==> src/rtl/pixel_pkg.sv <==
// pixel_pkg: shared colour type, frame FSM states and latch colour for the LED frame sequencer
package pixel_pkg;
  typedef logic [23:0] color_t;
  typedef enum logic [1:0] {IDLE, LOAD, SEND, LATCH} state_t;
  localparam color_t LATCH_COLOR = 24'h0;
  function automatic color_t dim_color(color_t c, logic [2:0] s);
    return {c[23:16] >> s, c[15:8] >> s, c[7:0] >> s};
  endfunction
endpackage

==> src/rtl/pixel_frame_ram.sv <==
// pixel_frame_ram: NUM_PX x 24 colour buffer, one write port, one registered read-first read port, no reset
module pixel_frame_ram
  import pixel_pkg::*;
#(
  parameter int NUM_PX = 3,
  localparam int AW = NUM_PX > 1 ? $clog2(NUM_PX) : 1
) (
  input  logic          clk,
  input  logic          wr_en,
  input  logic [AW-1:0] wr_addr,
  input  color_t        wr_data,
  input  logic          rd_en,
  input  logic [AW-1:0] rd_addr,
  output color_t        rd_data
);
  color_t mem [NUM_PX];
  // read data only updates when a read is issued so it holds while the pixel waits for acceptance
  always_ff @(posedge clk) begin
    if (wr_en) mem[wr_addr] <= wr_data;
    if (rd_en) rd_data <= mem[rd_addr];
  end
endmodule

==> src/rtl/pixel_frame_ctrl.sv <==
// pixel_frame_ctrl: streams the colour buffer to pixel_driver on each frame tick, then latches; PIXEL_FRAME_DIM_EN adds brightness shift
module pixel_frame_ctrl
  import pixel_pkg::*;
#(
  parameter int NUM_PX = 3,
  parameter int FRAME_DIV = 266_667,
  localparam int AW = NUM_PX > 1 ? $clog2(NUM_PX) : 1
) (
  input  logic          clk,
  input  logic          rst,
  input  logic          enable,
  input  logic          wr_en,
  input  logic [AW-1:0] wr_addr,
  input  color_t        wr_data,
  input  logic [2:0]    dim,
  output color_t        px_color,
  output logic          px_valid,
  output logic          px_reset,
  input  logic          px_ready,
  output logic          busy,
  output logic          frame_done,
  output logic          overrun
);
  localparam logic [AW-1:0] LAST = AW'(NUM_PX - 1);
  state_t state, state_nx;
  logic [AW-1:0] idx, idx_nx;
  logic [31:0] cnt;
  logic tick;
  color_t rd_data, send_color;
  assign tick = cnt == 32'(FRAME_DIV - 1);
  pixel_frame_ram #(.NUM_PX(NUM_PX)) u_ram (
    .clk(clk),
    .wr_en(wr_en),
    .wr_addr(wr_addr),
    .wr_data(wr_data),
    .rd_en(state == LOAD),
    .rd_addr(idx),
    .rd_data(rd_data)
  );
`ifdef PIXEL_FRAME_DIM_EN
  assign send_color = dim_color(rd_data, dim);
`else
  logic unused_dim;
  assign unused_dim = ^dim;
  assign send_color = rd_data;
`endif
  assign px_valid = state == SEND || state == LATCH;
  assign px_reset = state == LATCH;
  assign px_color = state == SEND ? send_color : LATCH_COLOR;
  assign busy     = state != IDLE;
  // next state: one read bubble per pixel, latch after the last pixel, back to idle once latch is taken
  always_comb begin
    state_nx = state;
    idx_nx = idx;
    case (state)
      IDLE: if (tick && enable) begin
        state_nx = LOAD;
        idx_nx = '0;
      end
      LOAD: state_nx = SEND;
      SEND: if (px_ready) begin
        state_nx = idx == LAST ? LATCH : LOAD;
        idx_nx = idx == LAST ? idx : idx + 1'b1;
      end
      default: if (px_ready) state_nx = IDLE;
    endcase
  end
  // state, frame tick counter, done pulse and sticky overrun flag
  always_ff @(posedge clk) begin
    if (rst) begin
      state <= IDLE;
      idx <= '0;
      cnt <= '0;
      frame_done <= 1'b0;
      overrun <= 1'b0;
    end else begin
      state <= state_nx;
      idx <= idx_nx;
      cnt <= tick ? '0 : cnt + 32'd1;
      frame_done <= state == LATCH && px_ready;
      overrun <= overrun | (tick && busy);
    end
  end
endmodule

==> config.mk <==
export PLATFORM = ihp-sg13g2
export DESIGN_NAME = pixel_frame_ctrl
export DESIGN_NICKNAME = d
export VERILOG_FILES = /design/src/rtl/pixel_pkg.sv /design/src/rtl/pixel_frame_ram.sv /design/src/rtl/pixel_frame_ctrl.sv
export SDC_FILE = /design/constraint.sdc
export NUM_CORES = 1
export LEC_CHECK = 0
export BUFFER_PORTS_ARGS = -buffer_cell sg13g2_buf_2
export CORE_MARGIN = 20
export CORE_UTILIZATION = 45
export CTS_BUF_LIST = sg13g2_buf_16
export CTS_CLUSTER_DIAMETER = 120
export DETAILED_ROUTE_END_ITERATION = 6
export HOLD_SLACK_MARGIN = 0.1
export PLACE_DENSITY_LB_ADDON = 0.15
export REMOVE_ABC_BUFFERS = 1
export SYNTH_ARGS = -nofsm -noshare
export SYNTH_HDL_FRONTEND = slang
export SYNTH_SLANG_ARGS = --single-unit
==> constraint.sdc <==
create_clock -name clk -period 2.95 [get_ports clk]
set_input_delay 0.59 -clock clk [delete_from_list [all_inputs] [get_ports clk]]
set_output_delay 0.59 -clock clk [all_outputs]
set_load 0.05 [all_outputs]
## Yosys cells after proc, flatten, opt, wreduce, memory -nomap -nowiden

Memory sizes are Yosys's and may differ from the RTL's. A register that Yosys moved wholly into a read port is not among the register bits.
Index checks and enable logic that the tools add are counted.
W data, S select, Z words.

| storage, ports and cells | value |
|---|---|
| register bits after elaboration | 38 |
| memory bits (writable) | 72 |
| input port bits | 34 |
| output and inout bits | 29 |
| word-level logic and storage cells | 40 |
| memories kept | 1 |

Memory list:

| name | depth | bits a word | rd ports | clocked after memory_dff | write ports | line | text |
|---|---|---|---|---|---|---|---|
| u_ram.mem | 3 | 24 | 1 | 1 | 1 | pixel_frame_ram.sv:16 | `color_t mem [NUM_PX];` |

| cells by class | value |
|---|---|
| add/sub/neg operators | 2 |
| eq/ne operators | 8 |
| multiplexer cells | 12 |
| bitwise operators | 1 |
| reduce and logical (&&, ||, !) cells | 11 |

Operators with widths:

| operator | number |
|---|---|
| $add A32 B1 Y32 const B | 1 |
| $eq A32 B19 Y1 const B | 1 |
| $mux W24 | 1 |
| $mux W2 | 7 |
| $eq A2 B2 Y1 const B | 3 |
| $ne A2 B2 Y1 const B | 3 |
| $pmux W2 S3 | 1 |
| $pmux W2 S2 | 1 |
| $reduce_and A4 Y1 | 1 |
| $reduce_bool A2 Y1 | 2 |
| $logic_and A1 B1 Y1 | 3 |
| $reduce_and A3 Y1 | 1 |
| $reduce_bool A3 Y1 | 1 |
| $add A2 B1 Y2 const B | 1 |
| $eq A2 B1 Y1 const B | 1 |
| $logic_not A2 Y1 | 1 |
| $mux W1 | 2 |
| $reduce_or A2 Y1 | 1 |
| $logic_or A1 B1 Y1 | 1 |
| $or A1 B1 Y1 | 1 |

## Depth between registers and ports, before layout

Gate-level depths: netlist (run 1).

| depth | value |
|---|---|
| word-level depth | 4 |
| depth in mapped cells | 8 |
| mapped depth without buffers | 5 |

## Cells and area by module

Synthesis (run 1) repeated with hierarchy kept, for this count alone.

| second synthesis, totals | value |
|---|---|
| cells, all modules | 492 |
| area total of the unflattened synthesis | 11459.7 um2 |

By module, submodules not included:

| module | times used | cells each | area each (um2) | seq. area each (um2) |
|---|---|---|---|---|
| pixel_frame_ram | 1 | 262 | 7596.9 | 4702.9 |
| pixel_frame_ctrl | 1 | 230 | 3862.8 | 1861.6 |

## Worst setup path before layout (run 1)

OpenSTA, ideal clock, no wires.

| path | value |
|---|---|
| path kind | reg-to-output |
| start | register state[1] |
| end | output port px_color[10] |
| arrival | 1.013 ns |
| required time | 2.360 ns |
| path slack | 1.347 ns |
| stages on the path, launching flop included | 5 |
| path buffers | 2 |
| path through | dfrbpq_1 nor2b_1 buf_1 buf_1 and2_1 |

| between the ends | value |
|---|---|
| word-level cells in the longest chain between the ends | 2 |

RTL lines:

| what | line | text |
|---|---|---|
| from (decl) | pixel_frame_ctrl.sv:25 | `state_t state, state_nx;` |
| from (signal assigned) | pixel_frame_ctrl.sv:77 | `state <= state_nx;` |
| $eq A2 B2 Y1 | pixel_frame_ctrl.sv:49 | `assign px_color = state == SEND ? send_color : LATCH_COLOR;` |
| $mux W24 | pixel_frame_ctrl.sv:49 |  |
| to (decl) | pixel_frame_ctrl.sv:16 | `output color_t px_color,` |

Every way passes these cells.

## Final worst setup path (run 1)

| path | value |
|---|---|
| start | register state[1] |
| end | output port px_color[7] |

The elaborated chain is that of the path after synthesis.

==> flow_metrics.env, run 1 <==
export IMPL_status="complete, but fails checks"
export IMPL_violations="max-fanout violations"
export IMPL_grt_antenna_before_repair=0
export IMPL_cp_end_kind="primary output"
export IMPL_cpMostUsedCell="buf_1"
export IMPL_grt_remaining_overflow=0
export IMPL_insertion_delay_ns=0.29
export IMPL_power_w=0.00620
export IMPL_final_cell_area_um2=15000
export IMPL_critical_path_depth=5
export IMPL_cts_root_buf="buf_16"
export IMPL_taps=0
export IMPL_required_ns=2.36
export IMPL_hold_depth=2
export IMPL_tritoncts="built"
export IMPL_fill_cells=1207
export IMPL_ys_seq_area_share_pct=58.0
export IMPL_place_inst=772
export IMPL_diodes=0
export IMPL_start_util_pct=46.1
export IMPL_crit_chain="nor2b_1, buf_1, buf_1, and2_1, buf_2"
export IMPL_drv_fanout=1
export IMPL_crit_fanout=8
export IMPL_grtUsageTotal_pct=6.58
export IMPL_synth_top_cell_by_area="dfrbpq_1"
export IMPL_finClkSkew_ns=0.0178
export IMPL_area_growth_pct=32.7
export IMPL_fin_crit_sh_pct=73.8
export IMPL_die_width_um=199
export IMPL_grt_max_degree=17
export IMPL_p_per_area_nw_per_um2=412
export IMPL_drc_errors=0
export IMPL_io_pins=63
export IMPL_start_kind="register"
export IMPL_rsz0062_at_grt="false"
export IMPL_first_iter_violations=198
export IMPL_finalSetupViolations=0
export IMPL_firstDrtPassIters=4
export IMPL_worst_ep_arrival_time_ns=1.59
export IMPL_synthCells=580
export IMPL_final_hold_violation_count=0
export IMPL_crit_buf_inv=3
export IMPL_num_rows=41
export IMPL_synth_area_leaders="dfrbpq_1 58%, mux2_1 12%, a21oi_1 4.2%, nand2_1 4.1%, xor2_1 2.7%"
export IMPL_clk_pin_slew_worst_paths_ns=0.02
export IMPL_vias_per_cell=5.28
export IMPL_min_period_ns=2.18
export IMPL_postCtsSetupRepairBufs=0
export IMPL_dieArea_um2=39500
export IMPL_leakagePower_nw=714
export IMPL_grt_pass1_wl_um=29900
export IMPL_cts_hold_buffers=0
export IMPL_hold_class="register to register"
export IMPL_relSlewSlack_pct=68.2
export IMPL_ir_worst_vdd_mv=5.96
export IMPL_fin_nets=857
export IMPL_fin_setup_tns_ns=0
export IMPL_fp_dieH_um=199
export IMPL_ys_ff_latch=134
export IMPL_drive_gt1_share_pct=14.0
export IMPL_avgSynthCellArea_um2=19.5
export IMPL_placed_area_um2=12800
export IMPL_cts_resized=0
export IMPL_core_area_um2=24500
export IMPL_final_cell_count_no_fill=827
export IMPL_ff2ff_path_depth=7
export IMPL_place_gp_congestion=0.491
export IMPL_max_freq_mhz=460
export IMPL_dpl_hpwl_um=13800
export IMPL_yosys_warnings=1
export IMPL_wl_per_cell_um=22.6
export IMPL_totalWireLength_um=18700
export IMPL_synth_cell_area_um2=11300
export IMPL_htreeDepth=5
export IMPL_vias=4364
export IMPL_first_global_vias=4675
export IMPL_port_buffers=59
export IMPL_synth_top_cell_area_share_pct=58.0
export IMPL_ys_types=31
export IMPL_cts_buffers=49
export IMPL_drv_slew=0
export IMPL_postRouteAntennaNets=0
export IMPL_slowest_stage="nor2b_1"
export IMPL_drv_cap=0
export IMPL_tightest_slew_ns=0.797
export IMPL_cts_buffer_depth=3
export IMPL_clock_sink_count=134
export IMPL_path_class="register to primary output"
export IMPL_critPathMaxStageDelay_ns=0.38
export IMPL_path_delay_family="buffers and inverters"
==> worst reg2reg max path, stage by stage, from the launching register on <==
cell      delay (ns)
dfrbpq_1        0.22
nor4_1          0.22
nand4_1         0.18
nor4_2          0.25
or2_1           0.20
buf_1           0.20
buf_1           0.19
nor2_1          0.07
==> sequential cells by signal, indices dropped and copies added, names as in the netlist <==
name	count
overrun	1
u_ram.mem	72
idx	2
state	2
u_ram.rd_data	24
cnt	32
frame_done	1
==> metal layers <==
metal	up-vias	routed length (µm)	track usage, %
Metal1	2428	-	-
Metal2	1898	10300	16.6
Metal3	38	8150	10.3
Metal4	0	242	0.0681
Metal5	-	0	0
==> Yosys cell counts <==
cell type and number:
buf_1 32, nor4_1 6, nand3_1 17, and3_1 3, a21oi_1 52, nor4_2 3
nor2b_1 3, xnor2_1 9, or4_1 2, xor2_1 21, tiehi 1, nand2b_1 28
and4_1 1, or3_1 2, buf_8 1, nor3_2 1, dfrbpq_1 134, buf_2 2
buf_4 5, and2_1 28, nor2_2 1, nand2_1 64, nor3_1 2, nand4_1 13
a21oi_2 1, nor2_1 34, o21ai_1 30, inv_1 9, nand3b_1 2, mux2_1 72
or2_1 1
==> worst paths after layout <==
check / startpoint / to / slack, ns
hold reg to reg: u_ram.rd_data[10] / u_ram.rd_data[10] / 0.28
setup / recovery: state[1] / px_color[7] / 0.77
hold / removal: u_ram.rd_data[10] / u_ram.rd_data[10] / 0.28
setup reg to reg: cnt[21] / cnt[16] / 1.30
==> where the power goes <==
part | switching [W] | internal, W
combinational | 0.000101 | 0.000140
sequential | 0.0000650 | 0.00270
clock | 0.000787 | 0.00241
total | 0.000953 | 0.00524
==> cells in the final DEF (no fill, tap or decap) <==
cell type and count:
nand2b_1 28, xor2_1 21, or3_1 2, tiehi 134, or4_1 2, nand3_1 17
nor3_2 1, xnor2_1 9, dfrbpq_1 134, nor4_2 3, and3_1 3, buf_16 49
buf_4 1, o21ai_1 30, inv_1 15, mux2_1 72, nor2b_1 3, buf_2 60
and2_1 28, nand4_1 13, and4_1 1, nor3_1 2, a21oi_2 1, nand2_1 64
nor4_1 6, nand3b_1 2, nor2_2 1, or2_1 1, a21oi_1 52, buf_1 38
nor2_1 34
==> final cells by class <==
type                       instances  area [µm²]  area share [%]
sequential                       134        6560            43.7
multi-input combinational        396        4360            29.0
clock buffer                      49        2220            14.8
tie                              134         973            6.47
timing repair buffer              99         835            5.55
inverter                           9        49.0           0.326
clock inverter                     6        32.7           0.217
==> kinds of logic after synthesis <==
logic type / synth area share [%]
AND/OR/NAND/NOR: 16.4
flip-flops: 58.0
AO/OA/AOI/OAI: 6.70
multiplexers: 11.5
buffers and inverters: 3.49
XOR/XNOR: 3.84
other: 0.0641
==> through the flow <==
step / hold WS [ns] / worst slack (ns) / utilization [%]
after floorplan: 0.262 / 0.725 / -
after global placement: 0.270 / 0.931 / 52.1
after detailed placement: 0.275 / 0.907 / 52.1
after CTS: 0.281 / 0.710 / 61.2
after global routing: 0.290 / 0.627 / 61.2
final: 0.276 / 0.774 / 61.2
No activity file was read; power rests on OpenSTA's default activity.
==> inputs of run 2 (changes only) <==
--- a/config.mk
+++ b/config.mk
@@ -5,6 +5,7 @@
 export SDC_FILE = /design/constraint.sdc
 export NUM_CORES = 1
 export LEC_CHECK = 0
+export ABC_AREA = 1
 export BUFFER_PORTS_ARGS = -buffer_cell sg13g2_buf_2
 export CORE_MARGIN = 20
 export CORE_UTILIZATION = 45
==> constraint.sdc (replaced) <==
create_clock -name clk -period 1.85 [get_ports clk]
set_input_delay 0.37 -clock clk [delete_from_list [all_inputs] [get_ports clk]]
set_output_delay 0.37 -clock clk [all_outputs]
set_load 0.05 [all_outputs]
==> run 2 against run 1 <==
Net effect:
- the flow finishes with violations (max-fanout violations, negative setup slack)
- setup slack got worse by 0.80 ns
- clock power up 60%
- via count up 14%
- largest power group unchanged
==> flow_metrics.env, run 2 <==
export IMPL_synth_cell_area_um2=11000
export IMPL_port_buffers=59
export IMPL_grt_max_degree=17
export IMPL_place_gp_congestion=0.500
export IMPL_p_per_area_nw_per_um2=682
export IMPL_top_layer="Metal4"
export IMPL_ff2ff_path_depth=14
export IMPL_p_sw_share_pct=16.6
export IMPL_synth_area_leaders="dfrbpq_1 60%, o21ai_1 8.1%, nand2_1 6.1%, nor2_1 4.4%, inv_1 4.1%"
export IMPL_crit_fanout=2
export IMPL_first_global_vias=5141
export IMPL_fin_crit_sh_pct=101
export IMPL_regArea_um2=6570
export IMPL_htreeDepth=5
export IMPL_final_hold_violation_count=0
export IMPL_regMostFlops="u_ram.mem"
export IMPL_path_class="register to register"
export IMPL_p_switching_w=0.00172
export IMPL_postRouteAntennaNets=0
export IMPL_finalSetupViolations=2
export IMPL_hold_class="input pin to register"
export IMPL_cts_buffer_depth=3
export IMPL_ys_seq_area_share_pct=59.6
export IMPL_combPwrFrac_pct=5.7
export IMPL_diodes=0
export IMPL_synth_top_cell_area_share_pct=59.6
export IMPL_top_regs="u_ram.mem (72), cnt (32), u_ram.rd_data (24)"
export IMPL_first_iter_violations=161
export IMPL_area_growth_pct=37.4
export IMPL_placed_area_um2=12800
export IMPL_ys_types=24
export IMPL_leakagePower_nw=633
export IMPL_wl_metal3_um=8740
export IMPL_die_width_um=197
export IMPL_drive_gt1_share_pct=14.4
export IMPL_layout_setup_ws_ns=-0.0216
export IMPL_drv_cap=0
export IMPL_synth_most_common_cell="dfrbpq_1"
export IMPL_taps=0
export IMPL_place_inst=906
export IMPL_grt_pass1_wl_um=31100
export IMPL_hold_depth=3
export IMPL_wl_per_cell_um=20.0
export IMPL_worst_ep_arrival_time_ns=2.03
export IMPL_cts_buffers=49
export IMPL_seqPwrFrac_pct=44.9
export IMPL_grt_remaining_overflow=0
export IMPL_finClkSkew_ns=0.00659
export IMPL_layout_commonest_cell="tiehi"
export IMPL_cp_end_kind="register"
export IMPL_required_ns=2.00
export IMPL_tritoncts="built"
export IMPL_core_area_um2=23600
export IMPL_fin_nets=1002
export IMPL_dieArea_um2=38600
export IMPL_clk_pin_slew_worst_paths_ns=0.02
export IMPL_rsz0062_at_grt="true"
export IMPL_yosys_warnings=1
export IMPL_multi_input_area_um2=3750
export IMPL_final_cell_area_um2=15100
export IMPL_synthCells=684
export IMPL_drv_slew=0
export IMPL_cts_root_buf="buf_16"
export IMPL_synth_top_cell_by_area="dfrbpq_1"
export IMPL_cts_hold_buffers=0
export IMPL_status="complete, but fails checks"
export IMPL_io_pins=63
export IMPL_num_rows=40
export IMPL_tightest_slew_ns=0.320
export IMPL_p_clk_share_pct=49.4
export IMPL_min_period_ns=1.87
export IMPL_drc_errors=0
export IMPL_dpl_hpwl_um=14100
export IMPL_relSlewSlack_pct=87.2
export IMPL_vias_per_cell=5.12
export IMPL_fill_cells=1220
export IMPL_drv_fanout=1
export IMPL_p_int_w=0.00861
export IMPL_ys_ff_latch=134
export IMPL_violations="max-fanout violations, negative setup slack"
export IMPL_post_place_ws_ns=0.0111
export IMPL_totalWireLength_um=19400
export IMPL_vias=4978
export IMPL_metal2Wirelength_um=10500
export IMPL_final_cell_mix="134 x tiehi, 131 x dfrbpq_1, 99 x o21ai_1, 91 x nand2_1, 85 x inv_1"
export IMPL_start_kind="register"
export IMPL_ir_worst_vdd_mv=31.1
export IMPL_fp_dieH_um=197
export IMPL_insertion_delay_ns=0.28
export IMPL_max_freq_mhz=534
export IMPL_largest_reg_flops=72
export IMPL_grtUsageTotal_pct=6.83
export IMPL_metal4_length_um=213
export IMPL_synthTopCellsByCount="134 x dfrbpq_1, 99 x o21ai_1, 93 x nand2_1"
export IMPL_final_cell_count_no_fill=972
export IMPL_synth_ff_type="dfrbpq_1"
export IMPL_start_util_pct=46.7
export IMPL_firstDrtPassIters=4
export IMPL_grt_antenna_before_repair=0
export IMPL_clock_sink_count=134
export IMPL_avgSynthCellArea_um2=16.1
-- run 2: repair_timing --
action / 4_1_cts / 5_1_grt
endpoints found under the setup margin: 2 / 11
pin swaps: 0 / 3
resized for setup: 0 / 16
setup buffers: 1 / 10
-- run 2: cell type report --
| cell class | instances | share of cell area, % |
|---|---|---|
| repair buffers | 138 | 7.47 |
| tie cells | 134 | 6.42 |
| inverters | 83 | 3.03 |
| multi-input cells | 428 | 24.8 |
| flip-flops and latches | 134 | 43.4 |
| clock buffers | 49 | 14.7 |
| clock inverters | 6 | 0.216 |
-- run 2: final timing paths --
check,end,startpoint,slack (ns)
worst max-delay path,cnt[29],cnt[0],-0.02
worst min-delay path,frame_done,px_ready,0.26
worst max register to register,cnt[29],cnt[0],-0.02
worst min register to register,overrun,overrun,0.28
-- run 2: cells by family after synthesis --
kind of cell    count (synthesis)  synth area share [%]
other cells                     1                0.0658
buf+inv                       121                  6.60
simple gates                  274                  20.6
flops                         134                  59.6
xor+xnor                        1                 0.132
compound gates                153                  13.0
-- run 2: power by group through the flow --
stage	clock [W]	sequential (W)	combinational, W
after floorplan	0	0.00463	0.000433
after global placement	0	0.00465	0.000563
after detailed placement	0	0.00466	0.000585
after CTS	0.00515	0.00464	0.000591
after global routing	0.00530	0.00467	0.000676
final	0.00510	0.00464	0.000590
-- run 2: routing by layer --
metal,global-route usage [%],vias up
Metal5,0,-
Metal4,0,0
Metal3,11.4,54
Metal2,16.4,2155
Metal1,-,2769
-- run 2: critical path, stage by stage (launching register included) --
cell      delay [ns]
dfrbpq_2        0.18
nand2_2         0.06
nor3_2          0.09
nand4_1         0.15
nor3_2          0.11
nand4_1         0.18
nor3_2          0.12
nand4_1         0.16
nor3_2          0.12
nand4_1         0.16
buf_1           0.12
nor2_2          0.06
and2_1          0.10
nor2_1          0.04
nor3_2          0.07
-- run 2: through the flow --
stage          power (W)  hold slack (ns)  utilization, %  setup TNS [ns]
3_3_place_gp     0.00521            0.272            54.1               0
3_5_place_dp     0.00525            0.273            54.1               0
5_1_grt           0.0106            0.239            64.2           -1.14
2_1_floorplan    0.00506            0.266               -          -0.739
6_report          0.0103            0.265            64.2         -0.0221
4_1_cts           0.0104            0.235            63.7               0
==> inputs of run 3 (changes only) <==
--- a/config.mk
+++ b/config.mk
@@ -7,6 +7,7 @@
 export LEC_CHECK = 0
 export ABC_AREA = 1
 export BUFFER_PORTS_ARGS = -buffer_cell sg13g2_buf_2
+export CORE_ASPECT_RATIO = 0.6
 export CORE_MARGIN = 20
 export CORE_UTILIZATION = 45
 export CTS_BUF_LIST = sg13g2_buf_16
==> constraint.sdc (replaced) <==
create_clock -name clk -period 2.1 [get_ports clk]
set_input_delay 0.42 -clock clk [delete_from_list [all_inputs] [get_ports clk]]
set_output_delay 0.42 -clock clk [all_outputs]
set_load 0.05 [all_outputs]
==> run 3 against run 2 <==
Net effect:
- the flow still finishes with violations (max-fanout violations, negative setup slack)
- design area about the same
- total power down 12%
- setup slack better by 0.021 ns
- flip-flop and latch count unchanged
- register-to-register slack better by 0.02 ns
- non-clock buffer count up 5
- first-iteration DRC count up 34%
- critical path type unchanged
- global-route usage up 0.30 points
- clock power down 12%
- combinational power down 9.8%
==> flow_metrics.env, run 3 (synthesis results as in run 2) <==
export IMPL_status="complete, but fails checks"
export IMPL_violations="max-fanout violations, negative setup slack"
export IMPL_p_clk_share_pct=49.3
export IMPL_dpl_hpwl_um=15300
export IMPL_postRouteAntennaNets=0
export IMPL_port_buffers=59
export IMPL_diodes=0
export IMPL_p_switching_w=0.00154
export IMPL_core_area_um2=23600
export IMPL_holdPathEnd="u_ram.mem[1][10]"
export IMPL_firstDrtPassIters=4
export IMPL_cts_hold_buffers=0
export IMPL_taps=0
export IMPL_combPwrFrac_pct=5.8
export IMPL_first_iter_violations=216
export IMPL_wl_per_cell_um=21.2
export IMPL_reg2reg_from="cnt[0]"
export IMPL_drv_cap=0
export IMPL_hold_class="register to register"
export IMPL_grt_antenna_before_repair=0
export IMPL_p_sw_share_pct=16.9
export IMPL_required_ns=2.26
export IMPL_tightest_slew_ns=0.318
export IMPL_drc_errors=0
export IMPL_clk_pin_slew_worst_paths_ns=0.02
export IMPL_rsz0062_at_grt="true"
export IMPL_max_freq_mhz=476
export IMPL_io_pins=63
export IMPL_largest_reg_flops=72
export IMPL_worst_ep_arrival_time_ns=2.26
export IMPL_regMostFlops="u_ram.mem"
export IMPL_leakagePower_nw=643
export IMPL_layout_setup_ws_ns=-0.000832
export IMPL_fin_setup_tns_ns=-0.000832
export IMPL_grt_remaining_overflow=0
export IMPL_vias_per_cell=5.23
export IMPL_die_width_um=242
export IMPL_area_growth_pct=37.3
export IMPL_num_rows=31
export IMPL_final_cell_area_um2=15100
export IMPL_finalSetupViolations=1
export IMPL_p_int_w=0.00759
export IMPL_insertion_delay_ns=0.28
export IMPL_place_gp_congestion=0.501
export IMPL_drv_fanout=1
export IMPL_cts_buffer_depth=3
export IMPL_worstReg2RegEnd="cnt[31]"
export IMPL_grt_max_degree=17
export IMPL_cp_end_kind="register"
export IMPL_reg2reg_slack_ns=-0.0008
export IMPL_drv_slew=0
export IMPL_totalWireLength_um=20800
export IMPL_seqPwrFrac_pct=44.8
export IMPL_placed_area_um2=12700
export IMPL_hold_slack_ns=0.280
export IMPL_fp_dieH_um=161
export IMPL_p_per_area_nw_per_um2=603
export IMPL_grtUsageTotal_pct=7.13
export IMPL_cts_buffers=49
export IMPL_drive_gt1_share_pct=13.2
export IMPL_finClkSkew_ns=0.00681
export IMPL_fin_crit_sh_pct=100
export IMPL_ir_worst_vdd_mv=10.0
export IMPL_crit_fanout=4
export IMPL_layout_commonest_cell="tiehi"
export IMPL_htreeDepth=5
export IMPL_post_place_ws_ns=0.0107
export IMPL_dieArea_um2=39000
export IMPL_relSlewSlack_pct=87.3
export IMPL_final_cell_mix="134 x tiehi, 130 x dfrbpq_1, 99 x o21ai_1, 93 x nand2_1, 87 x inv_1"
export IMPL_start_kind="register"
export IMPL_tritoncts="built"
export IMPL_top_regs="u_ram.mem (72), cnt (32), u_ram.rd_data (24)"
export IMPL_start_util_pct=46.7
export IMPL_fin_nets=1007
export IMPL_cts_root_buf="buf_16"
export IMPL_clock_sink_count=134
export IMPL_hold_depth=2
export IMPL_min_delay_start="u_ram.mem[1][10]"
export IMPL_path_class="register to register"
export IMPL_vias=5110
export IMPL_final_hold_violation_count=0
export IMPL_min_period_ns=2.10
export IMPL_first_global_vias=5406
export IMPL_ff2ff_path_depth=15
export IMPL_grt_pass1_wl_um=32900
-- run 3: area by class of cell --
type	instances	area (µm²)
clock inverters	6	32.7
tie cells	134	973
inverters	83	455
multi-input cells	428	3730
flip-flops and latches	134	6570
fillers	1169	8490
clock buffers	49	2220
repair buffers	143	1150
-- run 3: stage by stage --
stage / power [W] / cells / utilization [%]
finish: 0.00913 / 977 / 64.1
CTS: 0.00915 / 955 / 63.3
global route: 0.00938 / 977 / 64.1
global placement: 0.00460 / 899 / 53.7
floorplan: 0.00446 / 779 / -
detailed placement: 0.00463 / 899 / 53.7
-- run 3: critical path, cell delays in order (launching register included) --
cell      delay (ns)
dfrbpq_2        0.19
nand2_2         0.06
nor3_2          0.12
nand4_1         0.20
nor3_2          0.11
nand4_1         0.16
nor3_2          0.13
nand4_1         0.14
buf_2           0.12
nor3_2          0.12
nand4_1         0.15
buf_1           0.11
nor3_2          0.15
nand2_2         0.10
nand2b_2        0.04
nor2b_2         0.09
-- run 3: power groups by stage --
| stage | registers [W] | logic [W] | clock network [W] |
|---|---|---|---|
| after detailed placement | 0.00411 | 0.000522 | 0 |
| after global routing | 0.00412 | 0.000604 | 0.00465 |
| after CTS | 0.00409 | 0.000528 | 0.00453 |
| after floorplan | 0.00408 | 0.000381 | 0 |
| after global placement | 0.00410 | 0.000502 | 0 |
| final | 0.00409 | 0.000532 | 0.00450 |
-- run 3: worst max path at each step --
stage | slack, ns | from | end
floorplan | 0.07 | cnt[0] | cnt[31]
global placement | 0.11 | cnt[0] | cnt[29]
detailed placement | 0.01 | cnt[0] | cnt[29]
CTS | 0.02 | cnt[0] | cnt[29]
global route | -0.13 | cnt[0] | cnt[30]
finish | -0.0008 | cnt[0] | cnt[31]
-- run 3: metal layers --
metal | wire length (µm) | global-route usage [%]
Metal2 | 11000 | 17.2
Metal3 | 9310 | 11.8
Metal4 | 427 | 0.0562
Metal5 | 0 | 0
-- run 3: repair_timing --
| action | CTS | global route |
|---|---|---|
| pin swaps | 1 | 2 |
| endpoints found under the hold margin | 0 | 0 |
| gates resized for setup | 0 | 8 |
| endpoints found under the setup margin | 1 | 7 |
| setup buffers | 1 | 22 |
